$ cat src/rtl/digi_scan_driver.sv
// Memory-mapped four-digit seven-segment scanner: VALUE/CTRL registers, frame-aligned
// display shadow, digit multiplexing and hex decode onto {an, seg}, all active-low.
`timescale 1ns/1ps
module digi_scan_driver #(
  parameter int unsigned SCAN_DIV  = 100000,
  parameter logic [31:0] BASE_ADDR = 32'h40000014
) (
  input  logic        clk,
  input  logic        reset,
  input  logic        ex_wr,
  input  logic [31:0] Address,
  input  logic [31:0] Write_data,
  output logic [31:0] Read_data,
  output logic [11:0] digi
);

  localparam int unsigned DIV_W     = (SCAN_DIV > 2) ? $clog2(SCAN_DIV) : 1;
  localparam int unsigned VAL_W     = 16;
  localparam int unsigned CTRL_W    = 9;
  localparam logic [DIV_W-1:0] DIV_LAST = DIV_W'(SCAN_DIV - 1);
  localparam logic [31:0]  CTRL_ADDR = BASE_ADDR + 32'd4;
  localparam logic [CTRL_W-1:0] CTRL_RST = 9'h00F;
  localparam logic [11:0]  DIGI_RST  = 12'hEC0;
  localparam logic [11:0]  DIGI_OFF  = 12'hFFF;

  logic [VAL_W-1:0]  value_q, value_nxt, shadow_value_q;
  logic [CTRL_W-1:0] ctrl_q, ctrl_nxt, shadow_ctrl_q;
  logic [DIV_W-1:0]  div_q;
  logic [1:0]        idx_q;
  logic              wr_value, wr_ctrl, div_tc, boundary;
  logic [3:0]        nibble, en_mask, dp_mask;
  logic [6:0]        pattern;
  logic              lz_blank, blank;
  logic [11:0]       digi_nxt;
  logic              unused_wdata;

  assign unused_wdata = &{1'b0, Write_data[31:16]};

  // Register write decode; the written value is what a coincident boundary captures.
  always_comb begin
    wr_value  = ex_wr && (Address == BASE_ADDR);
    wr_ctrl   = ex_wr && (Address == CTRL_ADDR);
    value_nxt = wr_value ? Write_data[VAL_W-1:0] : value_q;
    ctrl_nxt  = wr_ctrl ? Write_data[CTRL_W-1:0] : ctrl_q;
    div_tc    = (div_q == DIV_LAST);
    boundary  = div_tc && (idx_q == 2'd3);
  end

  always_comb begin
    Read_data = 32'd0;
    if (Address == BASE_ADDR) Read_data = 32'(value_q);
    else if (Address == CTRL_ADDR) Read_data = 32'(ctrl_q);
  end

  // Slot decode from the shadow: nibble select, leading-zero test, segment pattern.
  always_comb begin
    nibble   = shadow_value_q[3:0];
    lz_blank = 1'b0;
    en_mask  = shadow_ctrl_q[3:0];
    dp_mask  = shadow_ctrl_q[7:4];
    case (idx_q)
      2'd1: begin
        nibble   = shadow_value_q[7:4];
        lz_blank = (shadow_value_q[15:4] == 12'd0);
      end
      2'd2: begin
        nibble   = shadow_value_q[11:8];
        lz_blank = (shadow_value_q[15:8] == 8'd0);
      end
      2'd3: begin
        nibble   = shadow_value_q[15:12];
        lz_blank = (shadow_value_q[15:12] == 4'd0);
      end
      default: ;
    endcase
    case (nibble)
      4'h0: pattern = 7'h3F;
      4'h1: pattern = 7'h06;
      4'h2: pattern = 7'h5B;
      4'h3: pattern = 7'h4F;
      4'h4: pattern = 7'h66;
      4'h5: pattern = 7'h6D;
      4'h6: pattern = 7'h7D;
      4'h7: pattern = 7'h07;
      4'h8: pattern = 7'h7F;
      4'h9: pattern = 7'h6F;
      4'hA: pattern = 7'h77;
      4'hB: pattern = 7'h7C;
      4'hC: pattern = 7'h39;
      4'hD: pattern = 7'h5E;
      4'hE: pattern = 7'h79;
      default: pattern = 7'h71;
    endcase
    blank    = !en_mask[idx_q] || (shadow_ctrl_q[8] && lz_blank);
    digi_nxt = blank ? DIGI_OFF
                     : {~(4'b0001 << idx_q), ~{dp_mask[idx_q], pattern}};
  end

  always_ff @(posedge clk) begin
    if (reset) begin
      value_q        <= '0;
      ctrl_q         <= CTRL_RST;
      shadow_value_q <= '0;
      shadow_ctrl_q  <= CTRL_RST;
      div_q          <= '0;
      idx_q          <= 2'd0;
      digi           <= DIGI_RST;
    end else begin
      value_q <= value_nxt;
      ctrl_q  <= ctrl_nxt;
      if (div_tc) begin
        div_q <= '0;
        idx_q <= idx_q + 2'd1;
      end else begin
        div_q <= div_q + DIV_W'(1);
      end
      if (boundary) begin
        shadow_value_q <= value_nxt;
        shadow_ctrl_q  <= ctrl_nxt;
      end
      digi <= digi_nxt;
    end
  end

endmodule

$ cat config.mk
export PLATFORM = asap7
export DESIGN_NAME = digi_scan_driver
export DESIGN_NICKNAME = d
export VERILOG_FILES = /design/src/rtl/digi_scan_driver.sv
export SDC_FILE = /design/constraint.sdc
export NUM_CORES = 1
export LEC_CHECK = 0
export BUFFER_PORTS_ARGS = -buffer_cell BUFx2_ASAP7_75t_R
export CAP_MARGIN = 20
export CORE_MARGIN = 1.2
export CORE_UTILIZATION = 50
export CORNER = TC
export CTS_CLUSTER_SIZE = 12
export DETAILED_ROUTE_END_ITERATION = 8
export GPL_ROUTABILITY_DRIVEN = 0
export PLACE_DENSITY = 0.86
export SETUP_SLACK_MARGIN = 30.0
export SLEW_MARGIN = 20
export SYNTH_ARGS = -nofsm -noshare
export SYNTH_HDL_FRONTEND = slang
export SYNTH_SLANG_ARGS = --single-unit
$ cat constraint.sdc
# times in ps, capacitances in fF
create_clock -name clk -period 378 [get_ports clk]
set_clock_uncertainty 5 [all_clocks]
set_input_delay 0 -clock clk [delete_from_list [all_inputs] [get_ports clk]]
set_output_delay 0 -clock clk [all_outputs]
set_load 10 [all_outputs]
==> impl_metrics.env, run 1 <==
export IMPL_synthCells=478
export IMPL_swShare=0.221
export IMPL_yosys_cell_count_top_type="DFFHQNx1"
export IMPL_synthFlopType="DFFHQNx1"
export IMPL_pwr_share_comb=0.078
export IMPL_p_switching_mw=0.104
export IMPL_clk_latency_ps=64
export IMPL_yosys_area_top_type="DFFHQNx1"
export IMPL_cpMaxStageDelayCell="DFFHQNx1"
export IMPL_peakVddDrop_mv=3.92
export IMPL_cp_max_fo=26
export IMPL_p_per_area_mw_per_mm2=6630
export IMPL_clockBufferDepth=2
export IMPL_setup_violations=0
export IMPL_start_util=0.521
export IMPL_whs_ps=0.263
export IMPL_yosys_top_cells_count="DFFHQNx1 (81), INVx1 (65), NOR2x1 (38)"
export IMPL_antenna_cells=0
export IMPL_coreArea_um2=114
export IMPL_internal_power_mw=0.368
export IMPL_dp_hpwl_um=839
export IMPL_fmax_ghz=3.06
export IMPL_netlist_top_cells_area="DFFHQNx1 (40%), NOR2x1 (5.6%), AO21x1 (5.3%), INVx1 (4.8%), AOI21x1 (4.3%)"
export IMPL_setup_ws_ps=51.7
export IMPL_relSlewSlack=0.457
export IMPL_cp_required_ps=431
export IMPL_htreeDepth=3
export IMPL_drt_total_wl_mm=1.12
export IMPL_synth_cell_types=33
export IMPL_startpoint_type="register"
export IMPL_synth_top_cell_area_share=0.396
export IMPL_clock_tree_root_cell="BUFx4"
export IMPL_wl_m2_um=449
export IMPL_row_count=39
export IMPL_grt_usage=0.0780
export IMPL_nNetsFinal=666
export IMPL_fin_crit_sh=0.863
export IMPL_cp_top_family="compound AO/OA/AOI/OAI gates"
export IMPL_grt_pass1_vias=4249
export IMPL_endpoint_kind="register"
export IMPL_path_clk_slew_ps=25
export IMPL_hold_class="primary input to register"
export IMPL_die_area_um2=177
export IMPL_ys_ff_latch=81
export IMPL_syn_to_final_growth_pct=19.7
export IMPL_fin_setup_tns_ps=0
export IMPL_synthArstFlopShare=0
export IMPL_p_clk_frac=0.385
export IMPL_wl_m4_um=130
export IMPL_drt_initial_drc_count=60
export IMPL_grt_pass1_wl_mm=1.88
export IMPL_fp_dieW_um=13.3
export IMPL_dr_pass1_iters=4
export IMPL_fillers=552
export IMPL_syn_area_per_cell_um2=0.125
export IMPL_crit_type="register to register"
export IMPL_drv_cap=0
export IMPL_path_cells="BUFx3 > INVx1 > OA211x2 > AO21x1 > AO21x1 > OR2x2 > OR3x1"
export IMPL_p_leak_nw=69.5
export IMPL_wl_m3_um=498
export IMPL_worst_endpoint_arrival_ps=379
export IMPL_final_max_slew_viol_count=0
export IMPL_cts_tree="built"
export IMPL_worst_slew_pin_slew_ps=174
export IMPL_num_io_pins=111
export IMPL_final_layout_size_suffix_gt1_frac=0.353
export IMPL_drc=0
export IMPL_grt_setup_unrepaired="false"
export IMPL_max_stage_delay_ps=52
export IMPL_ant_nets=0
export IMPL_portBuffers=78
export IMPL_hold_violations=0
export IMPL_grt_start_max_net_pins=53
export IMPL_path_common_cell="AO21x1"
export IMPL_seqPwrFrac=0.537
export IMPL_cts_resized=0
export IMPL_min_period_ps=326
export IMPL_status="completed"
export IMPL_grt_remaining_overflow=0
export IMPL_chipHeight_um=13.3
export IMPL_wl_per_cell_um=1.64
export IMPL_netlist_area_um2=59.6
export IMPL_ys_warn_count=1
export IMPL_route_vias_total=4347
export IMPL_cts_made_buffers=9
export IMPL_ys_seq_area_frac=0.396
export IMPL_highest_layer="M5"
export IMPL_cp_buffers_inverters=2
export IMPL_clock_sinks=81
export IMPL_vias_per_cell=6.38
export IMPL_pre_cts_ws_ps=51.5
==> cell usage in the layout (no fill, tap or decap), types with 9 or more instances in the layout <==
master / count
OR2x2: 15
BUFx2: 131
BUFx4: 9
OA211x2: 10
INVx1: 65
NAND2x1: 22
OAI22x1: 9
OR3x1: 19
OA21x2: 15
AND2x2: 14
DFFHQNx1: 81
TIELOx1: 16
AO21x1: 36
AND3x1: 18
AOI22x1: 16
AOI21x1: 22
NOR2x1: 38
OR4x1: 23
==> per-layer routing <==
layer  GRT usage  vias up
M5        0.0287        0
M4        0.0348       39
M3         0.145      237
M1             -     1832
M2         0.175     2239
M6             0        0
M7             0        -
==> cell type report <==
class	count	area [µm²]	area share
Clock buffer	15	2.03	0.0284
Sequential cell	81	23.6	0.331
Multi-Input combinational cell	290	29.7	0.417
Tie cell	16	0.700	0.00982
Inverter	65	2.84	0.0399
Tap cell	78	2.27	0.0319
Timing Repair Buffer	136	10.1	0.142
==> flip-flops by register name (all words and copies together) (netlist names) <==
signal and cells:
digi 12, shadow_value_q 16, div_q 17, ctrl_q 9, shadow_ctrl_q 9, value_q 16
idx_q 2
==> per-stage QoR <==
step                      power (mW)  cell area, µm²  instances   util
after CTS                      0.474            71.3        681  0.624
after global placement         0.295            65.6        615  0.574
after global routing           0.484            71.3        681  0.624
after floorplan                0.287            60.2        493      -
final                          0.473            71.3        681  0.624
after detailed placement       0.295            65.6        615  0.574
==> tightest hold or removal path, cell delays in order <==
cell and delay, ps:
BUFx2 13, BUFx2 17, OR4x1 16, OAI21x1 11, NOR2x1 10
==> power by group through the flow <==
stage / Clock [mW] / Sequential, mW / Combinational, mW
finish: 0.182 / 0.254 / 0.0368
global route: 0.192 / 0.254 / 0.0383
CTS: 0.183 / 0.254 / 0.0365
detailed placement: 0 / 0.265 / 0.0305
global placement: 0 / 0.265 / 0.0301
floorplan: 0 / 0.265 / 0.0227
==> what timing repair did <==
item / CTS / global route
endpoints found under the setup margin: 0 / 0
setup buffers: 0 / 0
hold buffers: 51 / 0
endpoints found under the hold margin: 68 / 0
==> path summary, 6_finish.rpt <==
kind                                     from        end  slack, ps  cells after the start
worst min-delay path            Write_data[8]  ctrl_q[8]        0.3                      5
worst max register to register       idx_q[0]   digi[10]         52                      7
worst max-delay path                 idx_q[0]   digi[10]         52                      7
worst min register to register      div_q[13]  div_q[13]         57                      1
==> kinds of logic (layout without fill, tap and decap cells) <==
group	after synthesis	after routing	share of synthesized area
buffers and inverters	106	216	0.104
and+or+nand+nor	164	164	0.254
adders and majority gates	1	1	0.00220
xor gates and xnor gates	5	5	0.0137
DFF	81	81	0.396
AOI/OAI and AO/OA	120	120	0.229
other	1	16	0.000734
Power figures use the tool's default switching activity.
==> inputs of run 2 (changes only) <==
--- a/config.mk
+++ b/config.mk
@@ -8,14 +8,15 @@
 export BUFFER_PORTS_ARGS = -buffer_cell BUFx2_ASAP7_75t_R
 export CAP_MARGIN = 20
 export CORE_MARGIN = 1.2
-export CORE_UTILIZATION = 50
+export CORE_UTILIZATION = 55
 export CORNER = TC
 export CTS_CLUSTER_SIZE = 12
 export DETAILED_ROUTE_END_ITERATION = 8
 export GPL_ROUTABILITY_DRIVEN = 0
-export PLACE_DENSITY = 0.86
+export PLACE_DENSITY = 0.92
 export SETUP_SLACK_MARGIN = 30.0
 export SLEW_MARGIN = 20
 export SYNTH_ARGS = -nofsm -noshare
 export SYNTH_HDL_FRONTEND = slang
 export SYNTH_SLANG_ARGS = --single-unit
+export TNS_END_PERCENT = 20
==> run 2 against run 1 <==
Compared with the run above:
- global-route usage up 2.3 points
- combinational power is 10% higher
- routed wire length increased by 20%
- non-clock buffer count grew 31
- register-to-register slack got worse by 12 ps
- maximum frequency shrank 3.5%
- sequential power barely moved
- worst hold slack improved by 6.5 ps
- final cell count is 4.1% higher
==> impl_metrics.env, run 2 (synthesis results as in run 1) <==
export IMPL_clock_tree_root_cell="BUFx2"
export IMPL_startpoint_type="register"
export IMPL_final_layout_size_suffix_gt1_frac=0.387
export IMPL_hold_violations=0
export IMPL_grt_remaining_overflow=0
export IMPL_hold_class="primary input to register"
export IMPL_fp_dieW_um=12.8
export IMPL_antenna_cells=0
export IMPL_die_area_um2=164
export IMPL_crit_type="register to register"
export IMPL_cts_made_buffers=9
export IMPL_clock_sinks=81
export IMPL_nNetsFinal=697
export IMPL_grt_start_max_net_pins=39
export IMPL_fin_total_pwr_mw=0.446
export IMPL_grt_pass1_wl_mm=2.17
export IMPL_dp_hpwl_um=867
export IMPL_grt_pass1_vias=4566
export IMPL_clk_latency_ps=69
export IMPL_worst_endpoint_arrival_ps=402
export IMPL_route_vias_total=4835
export IMPL_worst_slew_pin_slew_ps=109
export IMPL_start_util=0.578
export IMPL_min_period_ps=338
export IMPL_setup_violations=0
export IMPL_peakVddDrop_mv=3.14
export IMPL_relSlewSlack=0.659
export IMPL_drc=0
export IMPL_fin_crit_sh=0.895
export IMPL_fmax_ghz=2.96
export IMPL_endpoint_kind="register"
export IMPL_whs_ps=6.80
export IMPL_fin_area_um2=73.1
export IMPL_coreArea_um2=103
export IMPL_ant_nets=0
export IMPL_cp_max_fo=21
export IMPL_drt_initial_drc_count=90
export IMPL_grt_usage=0.101
export IMPL_row_count=37
export IMPL_path_clk_slew_ps=40
export IMPL_cts_tree="built"
export IMPL_p_leak_nw=72.0
export IMPL_dr_pass1_iters=3
export IMPL_final_cell_mix="BUFx2 (168), DFFHQNx1 (81), INVx1 (65)"
export IMPL_grt_setup_unrepaired="false"
export IMPL_clockBufferDepth=2
export IMPL_p_per_area_mw_per_mm2=6100
export IMPL_portBuffers=78
export IMPL_drt_total_wl_mm=1.34
export IMPL_status="completed"
export IMPL_cp_required_ps=441
export IMPL_wl_per_cell_um=1.89
export IMPL_drv_cap=0
export IMPL_final_common_cell="BUFx2"
export IMPL_syn_to_final_growth_pct=22.8
export IMPL_largest_reg_flops=17
export IMPL_dpl_cell_area_um2=65.6
export IMPL_num_io_pins=111
export IMPL_chipHeight_um=12.8
export IMPL_regMostFlops="div_q"
export IMPL_final_max_slew_viol_count=0
export IMPL_fin_setup_tns_ps=0
export IMPL_vias_per_cell=6.82
export IMPL_top_regs="div_q: 17 flops, shadow_value_q: 16 flops, value_q: 16 flops"
export IMPL_htreeDepth=3
[run 2: cell count changes in the layout (fill, tap and decap cells not counted), sizes merged]
cell	before	now
INV	65	68
BUF	151	180
[run 2: layout make-up]
class                      instances  area (µm²)
clock inverter                     3       0.248
fill                             427        29.9
clock buffer                      13        1.36
multi-input combinational        290        29.8
tie                               16       0.700
sequential                        81        23.6
tap                               74        2.16
inverter                          65        2.84
timing repair buffer             167        12.5
[run 2: power by group]
part           leakage [nW]  total [mW]  switching, mW  internal, mW
Combinational          52.5      0.0406         0.0238        0.0168
Clock                  1.88       0.153         0.0888        0.0637
Sequential             17.6       0.253       0.000890         0.252
Total                  72.0       0.446          0.114         0.332
[run 2: worst max-delay path, cell delays in order (launching register included)]
cell and delay, ps:
DFFHQNx1 71, OR5x1 52, BUFx3 26, INVx1 13
AND4x1 41, AND2x2 36, BUFx4f 43, AOI21x1 21
BUFx2 23
[run 2: metrics by stage]
stage | setup WS [ps] | util | instances
floorplan | 52.6 | - | 493
global placement | 49.0 | 0.637 | 613
detailed placement | 45.4 | 0.637 | 613
CTS | 34.7 | 0.708 | 708
global route | 32.6 | 0.710 | 709
finish | 39.8 | 0.710 | 709
[run 2: timing repair]
item	4_1_cts	5_1_grt
gates resized for setup	0	3
setup endpoints to repair	0	6
endpoints found under the hold margin	51	0
setup buffers	0	1
hold buffers	79	0
[run 2: per-layer routing]
metal  GRT usage  part of all wire  wire length (µm)  up-vias
M7             0                 0                 0        -
M6             0                 0                 0        0
M5        0.0339             0.035                47        0
M4        0.0394              0.12               163       43
M3         0.209              0.50               675      359
M2         0.206              0.34               452     2539
M1             -                 -                 -     1894
[run 2: path summary, 6_finish.rpt]
path,from,endpoint,slack [ps],depth (start not counted)
setup / recovery,div_q[1],shadow_value_q[11],40,8
hold / removal,Write_data[0],ctrl_q[0],7,5
setup reg to reg,div_q[1],shadow_value_q[11],40,8
hold reg to reg,div_q[13],div_q[13],60,1
==> inputs of run 3 (changes only) <==
--- a/config.mk
+++ b/config.mk
@@ -13,7 +13,7 @@
 export CTS_CLUSTER_SIZE = 12
 export DETAILED_ROUTE_END_ITERATION = 8
 export GPL_ROUTABILITY_DRIVEN = 0
-export PLACE_DENSITY = 0.92
+export PLACE_DENSITY = 0.88
 export SETUP_SLACK_MARGIN = 30.0
 export SLEW_MARGIN = 20
 export SYNTH_ARGS = -nofsm -noshare
==> run 3 against run 2 <==
Compared with the run above:
- setup slack worse by 9.9 ps
- critical path depth is 2 lower
- routed wire length is 5.0% lower
- final cell count is 0.56% higher
- count of clock-buffer cells in the layout unchanged
- via count down 2.1%
- non-clock buffer count grew 4
- register-to-register slack worse by 9.9 ps
- maximum frequency fell by 2.8%
- first-iteration DRC count increased by 7.8%
- power increased by 8.4%
- global-route usage fell by 0.59 points
- critical endpoint is now div_q[16]
==> impl_metrics.env, run 3 (synthesis results as in run 1) <==
export IMPL_route_vias_total=4734
export IMPL_grt_usage=0.0946
export IMPL_grt_setup_unrepaired="true"
export IMPL_reg2regPathDepth=6
export IMPL_final_layout_size_suffix_gt1_frac=0.391
export IMPL_endpoint_kind="register"
export IMPL_crit_path_start="div_q[2]"
export IMPL_syn_to_final_growth_pct=24.1
export IMPL_hold_violations=0
export IMPL_grt_remaining_overflow=0
export IMPL_clk_latency_ps=70
export IMPL_hold_class="primary input to register"
export IMPL_p_leak_nw=73.4
export IMPL_p_per_area_mw_per_mm2=6540
export IMPL_clockBufferDepth=2
export IMPL_top_regs="div_q: 17 flops, shadow_value_q: 16 flops, value_q: 16 flops"
export IMPL_clock_sinks=81
export IMPL_path_clk_slew_ps=46
export IMPL_drt_initial_drc_count=97
export IMPL_die_area_um2=164
export IMPL_crit_type="register to register"
export IMPL_final_max_slew_viol_count=0
export IMPL_portBuffers=78
export IMPL_final_cell_mix="BUFx2 (171), DFFHQNx1 (81), INVx1 (65)"
export IMPL_drt_total_wl_mm=1.27
export IMPL_grt_start_max_net_pins=30
export IMPL_dr_pass1_iters=4
export IMPL_clock_tree_root_cell="BUFx2"
export IMPL_coreArea_um2=103
export IMPL_worst_endpoint_arrival_ps=398
export IMPL_setup_violations=0
export IMPL_nNetsFinal=701
export IMPL_largest_reg_flops=17
export IMPL_worst_slew_pin_slew_ps=106
export IMPL_rr_endpoint="div_q[16]"
export IMPL_regToRegStartpoint="div_q[2]"
export IMPL_num_io_pins=111
export IMPL_cts_tree="built"
export IMPL_cts_made_buffers=9
export IMPL_fin_setup_tns_ps=0
export IMPL_drc=0
export IMPL_setup_ws_ps=29.9
export IMPL_drv_cap=0
export IMPL_status="completed"
export IMPL_grt_pass1_vias=4572
export IMPL_regMostFlops="div_q"
export IMPL_cp_max_fo=6
export IMPL_cp_required_ps=428
export IMPL_place_inst=611
export IMPL_fp_dieW_um=12.8
export IMPL_start_util=0.578
export IMPL_hold_path_endpoint="value_q[9]"
export IMPL_final_common_cell="BUFx2"
export IMPL_row_count=37
export IMPL_peakVddDrop_mv=3.77
export IMPL_grt_pass1_wl_mm=2.08
export IMPL_fin_crit_sh=0.921
export IMPL_fin_total_pwr_mw=0.484
export IMPL_relSlewSlack=0.669
export IMPL_chipHeight_um=12.8
export IMPL_hp_start="Write_data[9]"
export IMPL_wl_per_cell_um=1.78
export IMPL_pre_cts_ws_ps=34.9
export IMPL_min_period_ps=348
export IMPL_vias_per_cell=6.64
export IMPL_fmax_ghz=2.87
export IMPL_r2r_slack_ps=30
export IMPL_startpoint_type="register"
export IMPL_ant_nets=0
export IMPL_fin_util=0.718
export IMPL_fin_cells=713
export IMPL_dp_hpwl_um=861
export IMPL_antenna_cells=0
export IMPL_htreeDepth=3
export IMPL_min_path_cells=7
==> run 3: cell types whose count changed in the layout (fill, tap and decap cells not counted) <==
cell	before	now
BUFx10	0	1
BUFx2	168	171
BUFx24	1	2
BUFx3	7	6
INVx3	2	1
INVx5	1	2
==> run 3: what timing repair did <==
| item | in CTS | in global routing |
|---|---|---|
| setup buffers | 2 | 0 |
| hold buffers | 84 | 0 |
| resized for setup | 0 | 3 |
| endpoints found under the setup margin | 1 | 17 |
| hold endpoints to repair | 51 | 0 |
==> run 3: worst max path at each step <==
| stage | to | depth (start not counted) |
|---|---|---|
| detailed placement | div_q[16] | 6 |
| finish | div_q[16] | 6 |
| CTS | div_q[16] | 6 |
| global route | div_q[16] | 6 |
| floorplan | div_q[16] | 6 |
| global placement | div_q[16] | 6 |
==> run 3: worst max-delay path, stage by stage, from the launching register on <==
cell and delay, ps:
DFFHQNx1 69, OR5x1 67, OR4x1 60, OR3x1 47
OR4x1 50, XNOR2x1 14, AND2x2 21
==> run 3: layout make-up <==
cell class,instances,area (µm²)
Multi-Input combinational cell,290,29.8
Clock inverter,3,0.277
Timing Repair Buffer,171,12.7
Tie cell,16,0.700
Sequential cell,81,23.6
Clock buffer,13,1.85
Inverter,65,2.84
Tap cell,74,2.16
Fill cell,441,29.1
==> run 3: per-stage QoR <==
step                      hold slack, ps  cell area [µm²]
after global placement              22.8             65.4
final                               11.7             73.9
after floorplan                     3.73             60.2
after CTS                           6.34             73.9
after global routing                6.38             73.9
after detailed placement            23.3             65.4
==> run 3: metal layers <==
| metal | vias to the layer above | wire length (µm) | track usage |
|---|---|---|---|
| M1 | 1902 | - | - |
| M7 | - | 0 | 0 |
| M6 | 0 | 0 | 0 |
| M4 | 50 | 160 | 0.0401 |
| M2 | 2453 | 454 | 0.201 |
| M5 | 0 | 45 | 0.0324 |
| M3 | 329 | 611 | 0.189 |
==> run 3: where the power goes <==
| part | internal, mW | switching (mW) |
|---|---|---|
| logic | 0.0171 | 0.0243 |
| clock network | 0.0965 | 0.0933 |
| registers | 0.252 | 0.000502 |
